==> src/rtl/cla_chk_pkg.sv <==
// Shared definitions for the 13-bit CLA batch checker: widths, FSM states,
// LFSR tap mask and the fixed corner-vector table.
package cla_chk_pkg;

  localparam int OPW        = 13;
  localparam int SUMW       = OPW + 1;
  localparam int LFSR_W     = 26;
  localparam int CORNER_CNT = 4;

  // x^26 + x^6 + x^2 + x + 1 -> feedback from state bits 25, 5, 1, 0
  localparam logic [LFSR_W-1:0] LFSR_TAPS = 26'h2000023;

  // Low 26 bits of 0x1ACE5EED
  localparam logic [LFSR_W-1:0] DEFAULT_SEED = 26'h2CE5EED;

  typedef enum logic [1:0] {
    ST_IDLE,
    ST_RUN,
    ST_DRAIN,
    ST_DONE
  } state_t;

  typedef struct packed {
    logic [OPW-1:0] a;
    logic [OPW-1:0] b;
  } operands_t;

  // Fixed corners that exercise zero, full carry chain, single-carry ripple
  // and alternating propagate patterns before the pseudo-random vectors.
  function automatic operands_t corner_vec(input logic [1:0] sel);
    operands_t v;
    case (sel)
      2'd0:    v = '{a: 13'h0000, b: 13'h0000};
      2'd1:    v = '{a: 13'h1FFF, b: 13'h1FFF};
      2'd2:    v = '{a: 13'h1FFF, b: 13'h0001};
      default: v = '{a: 13'h0AAA, b: 13'h1555};
    endcase
    return v;
  endfunction

  function automatic logic [SUMW-1:0] expected_sum(input logic [OPW-1:0] a,
                                                   input logic [OPW-1:0] b);
    return {1'b0, a} + {1'b0, b};
  endfunction

endpackage

==> src/rtl/lfsr26.sv <==
// 26-bit Fibonacci LFSR with synchronous seed reload and single-step advance.
module lfsr26
  import cla_chk_pkg::*;
#(
  parameter logic [LFSR_W-1:0] SEED = DEFAULT_SEED
) (
  input  logic              clk,
  input  logic              rst_n,
  input  logic              load,
  input  logic              advance,
  output logic [LFSR_W-1:0] state
);

  logic [LFSR_W-1:0] state_reg;
  logic              feedback;

  assign feedback = ^(state_reg & LFSR_TAPS);
  assign state    = state_reg;

  // Reload wins over advance so a new batch always restarts the sequence.
  always_ff @(posedge clk or negedge rst_n) begin
    if (!rst_n) begin
      state_reg <= SEED;
    end else if (load) begin
      state_reg <= SEED;
    end else if (advance) begin
      state_reg <= {state_reg[LFSR_W-2:0], feedback};
    end
  end

endmodule

==> config.mk <==
export PLATFORM = asap7
export DESIGN_NAME = lfsr26
export DESIGN_NICKNAME = d
export VERILOG_FILES = /design/src/rtl/cla_chk_pkg.sv /design/src/rtl/lfsr26.sv
export SDC_FILE = /design/constraint.sdc
export NUM_CORES = 1
export LEC_CHECK = 0
export BUFFER_PORTS_ARGS = -buffer_cell BUFx4_ASAP7_75t_R
export CORE_ASPECT_RATIO = 0.6
export CORE_MARGIN = 1
export CORE_UTILIZATION = 40
export CORNER = WC
export CTS_CLUSTER_DIAMETER = 5
export DETAILED_ROUTE_END_ITERATION = 10
export PLACE_DENSITY = 0.72
export SYNTH_ARGS = -nofsm -noshare
export SYNTH_HDL_FRONTEND = slang
export SYNTH_SLANG_ARGS = --single-unit
==> constraint.sdc <==
# times in ps, capacitances in fF
create_clock -name clk -period 290 [get_ports clk]
set_input_delay 43.5 -clock clk [delete_from_list [all_inputs] [get_ports clk]]
set_output_delay 43.5 -clock clk [all_outputs]
set_load 5 [all_outputs]
==> flow_summary.json <==
{
  "switching_share": 0.337,
  "failing_checks": "negative setup slack",
  "rrSetupSlack_ps": -14,
  "synth.ff_latch_count": 26,
  "drv.max_cap_violation_count": 0,
  "power_uw": 169,
  "floorplan.initialDensity": 0.428,
  "synth_ff_type": "DFFASRHQNx1_ASAP7_75t_R",
  "pwr-share-clk": 0.190,
  "remaining_antenna_violation_count": 0,
  "core_area_um2": 46.3,
  "grt.total_usage": 0.0569,
  "netlist_top_cells_area": "DFFASRHQNx1_ASAP7_75t_R (50%), NAND2x1_ASAP7_75t_R (11%), AO21x1_ASAP7_75t_R (8.0%)",
  "critical_path.max_fanout": 2,
  "pwr-share-comb": 0.354,
  "post_route_cells_drive_above_1_share": 0.485,
  "diodes": 0,
  "asyncSetResetFlopFracSynth": 1.00,
  "p_per_area_mw_per_mm2": 6080,
  "worst_slack_ps": -19.7,
  "grt_first_pass_wirelength_um": 623,
  "synthToLayoutAreaGrowth_pct": 40.4,
  "grt_max_degree": 35,
  "port-buffer-count": 29,
  "die-width_um": 11.1,
  "detailedRoute.firstIterationViolations": 13,
  "dpl.hpwl_um": 249,
  "path_clk_slew_ps": 63,
  "finalCriticalPeriod_ps": 310,
  "finalWirelength_um": 374,
  "clock_sinks": 26,
  "hold_viol": 0,
  "seq_power_share": 0.456,
  "floorplan.rows": 19,
  "yosys.area.top_type": "DFFASRHQNx1_ASAP7_75t_R",
  "synthesis.yosys.warnings": 1,
  "timing.setup.tns_ps": -44.7,
  "globalRoute.totalOverflow": 0,
  "largest_register_ffs": 26,
  "die_y_um": 7.45,
  "wl_m2_um": 157,
  "hold_class": "in2async",
  "clk_latency_ps": 74,
  "numCtsBuffers": 3,
  "post-synth-top-area-fraction": 0.498,
  "detail_routed_via_count_per_cell": 5.26,
  "max_freq_mhz": 3230,
  "post-route-period-util": 1.07,
  "boundaryPins": 30,
  "synth.top_cells.by_count": "DFFASRHQNx1_ASAP7_75t_R (26), INVx1_ASAP7_75t_R (26), NAND2x1_ASAP7_75t_R (25), AO21x1_ASAP7_75t_R (18), AND2x2_ASAP7_75t_R (16)",
  "power_leakage_nw": 333,
  "critPathRequiredTime_ps": 247,
  "wl_per_cell_um": 1.41,
  "length_of_routed_m3_wiring_um": 173,
  "crit_arrival_ps": 266,
  "first_pass_iters": 2,
  "postPlaceCellArea_um2": 23.4,
  "power_report.internal_total_uw": 112,
  "route.m4.wl_um": 37,
  "die-area_um2": 82.5,
  "power_switching_uw": 56.9,
  "end_kind": "primary output",
  "gp_routability_congestion": 0.505,
  "detail_route.drc_violations": 0,
  "status": "finished with violations",
  "cts.htree.levels": 1,
  "setup_viol": 5,
  "cts_root_buffer": "BUFx2_ASAP7_75t_R",
  "netlist_area_pre_place_um2": 19.8,
  "worst-slew-pin-transition_ps": 121,
  "cp-start-kind": "flop",
  "clock_tree.buffer_depth": 2,
  "finalClockSkew_ps": 7.80,
  "tritoncts": "built",
  "yosysSeqAreaShare": 0.498,
  "rsz0062_at_grt": "yes",
  "post-route-cell-area_um2": 27.8,
  "synthesis.instances": 142,
  "vias_after_detailed_routing": 1394,
  "worst_ir_drop_vdd_mv": 2.25,
  "slew-limit-headroom": 0.623,
  "post_synthesis_mean_instance_area_um2": 0.139,
  "slew_violations": 0,
  "synth.distinct_cells": 14,
  "setup_cp_type": "reg2out",
  "fin_nets": 233,
  "grt_pass1_vias": 1372
}
-- path summary, 6_finish.rpt --
check | start | to | depth (start not counted)
max | state[1] | state[1] | 3
max reg2reg | state[1] | state[0] | 5
min in group clk | load | state[0] | 3
min | rst_n | state[4] | 3
max in group asynchronous | rst_n | state[1] | 4
min reg2reg | state[10] | state[10] | 2
-- area by class of cell --
cell class,count,area (um^2)
repair buffers,73,7.39
fillers,259,18.5
well taps,38,1.11
clock buffers,3,0.219
flip-flops and latches,26,9.86
tie cells,26,1.14
inverters,28,1.36
multi-input cells,71,6.72
-- logic make-up after synthesis --
kind of cell    Yosys count  share of synthesized area
compound gates           27                      0.133
flops                    26                      0.498
buf+inv                  44                      0.161
simple gates             42                      0.189
other cells               1                    0.00221
xor+xnor                  2                     0.0177
-- repair_timing --
item / CTS / global route
setup buffers: 27 / 9
hold endpoints to repair: 27 / 0
resized for setup: 38 / 23
hold buffers: 4 / 0
endpoints found under the setup margin: 26 / 28
cloned: 0 / 0
-- stage by stage --
stage          worst slack, ps  hold slack [ps]  std cells   util
6_report                 -19.7             19.8        265  0.601
5_1_grt                  -30.1             18.5        265  0.601
4_1_cts                  -18.3             22.3        256  0.575
3_5_place_dp              1.76             72.7        222  0.506
3_3_place_gp              8.70             72.1        222  0.506
2_1_floorplan             9.51            0.658        167      -
-- routing by layer --
metal,GRT usage,part of all wire,vias to the layer above
M2,0.129,0.42,754
M6,0,0,0
M3,0.108,0.46,70
M1,-,-,558
M7,0,0,-
M5,0.0112,0.011,0
M4,0.0297,0.099,12
-- power by group through the flow --
stage          registers, mW  clock network (mW)  logic (mW)
3_3_place_gp          0.0798                   0      0.0450
4_1_cts               0.0769              0.0326      0.0561
5_1_grt               0.0774              0.0349      0.0623
3_5_place_dp          0.0799                   0      0.0453
2_1_floorplan         0.0794                   0      0.0365
6_report              0.0770              0.0321      0.0598
-- layout by cell type (no fill, tap or decap), drive strengths merged --
| master | netlist | final |
|---|---|---|
| AND2 | 16 | 16 |
| DFFASRHQN | 26 | 26 |
| NAND2 | 25 | 25 |
| AO21 | 18 | 18 |
| BUF | 16 | 76 |
| OA211 | 9 | 9 |
| XNOR2 | 2 | 2 |
| TIEHI | 1 | 26 |
| NAND3 | 1 | 1 |
| INV | 28 | 28 |
-- worst max-delay path, stage by stage, from the launching register on --
cell	delay [ps]
DFFASRHQNx1_ASAP7_75t_R	109
BUFx3_ASAP7_75t_R	40
INVx2_ASAP7_75t_R	14
BUFx6f_ASAP7_75t_R	28
Power figures use the tool's default switching activity.
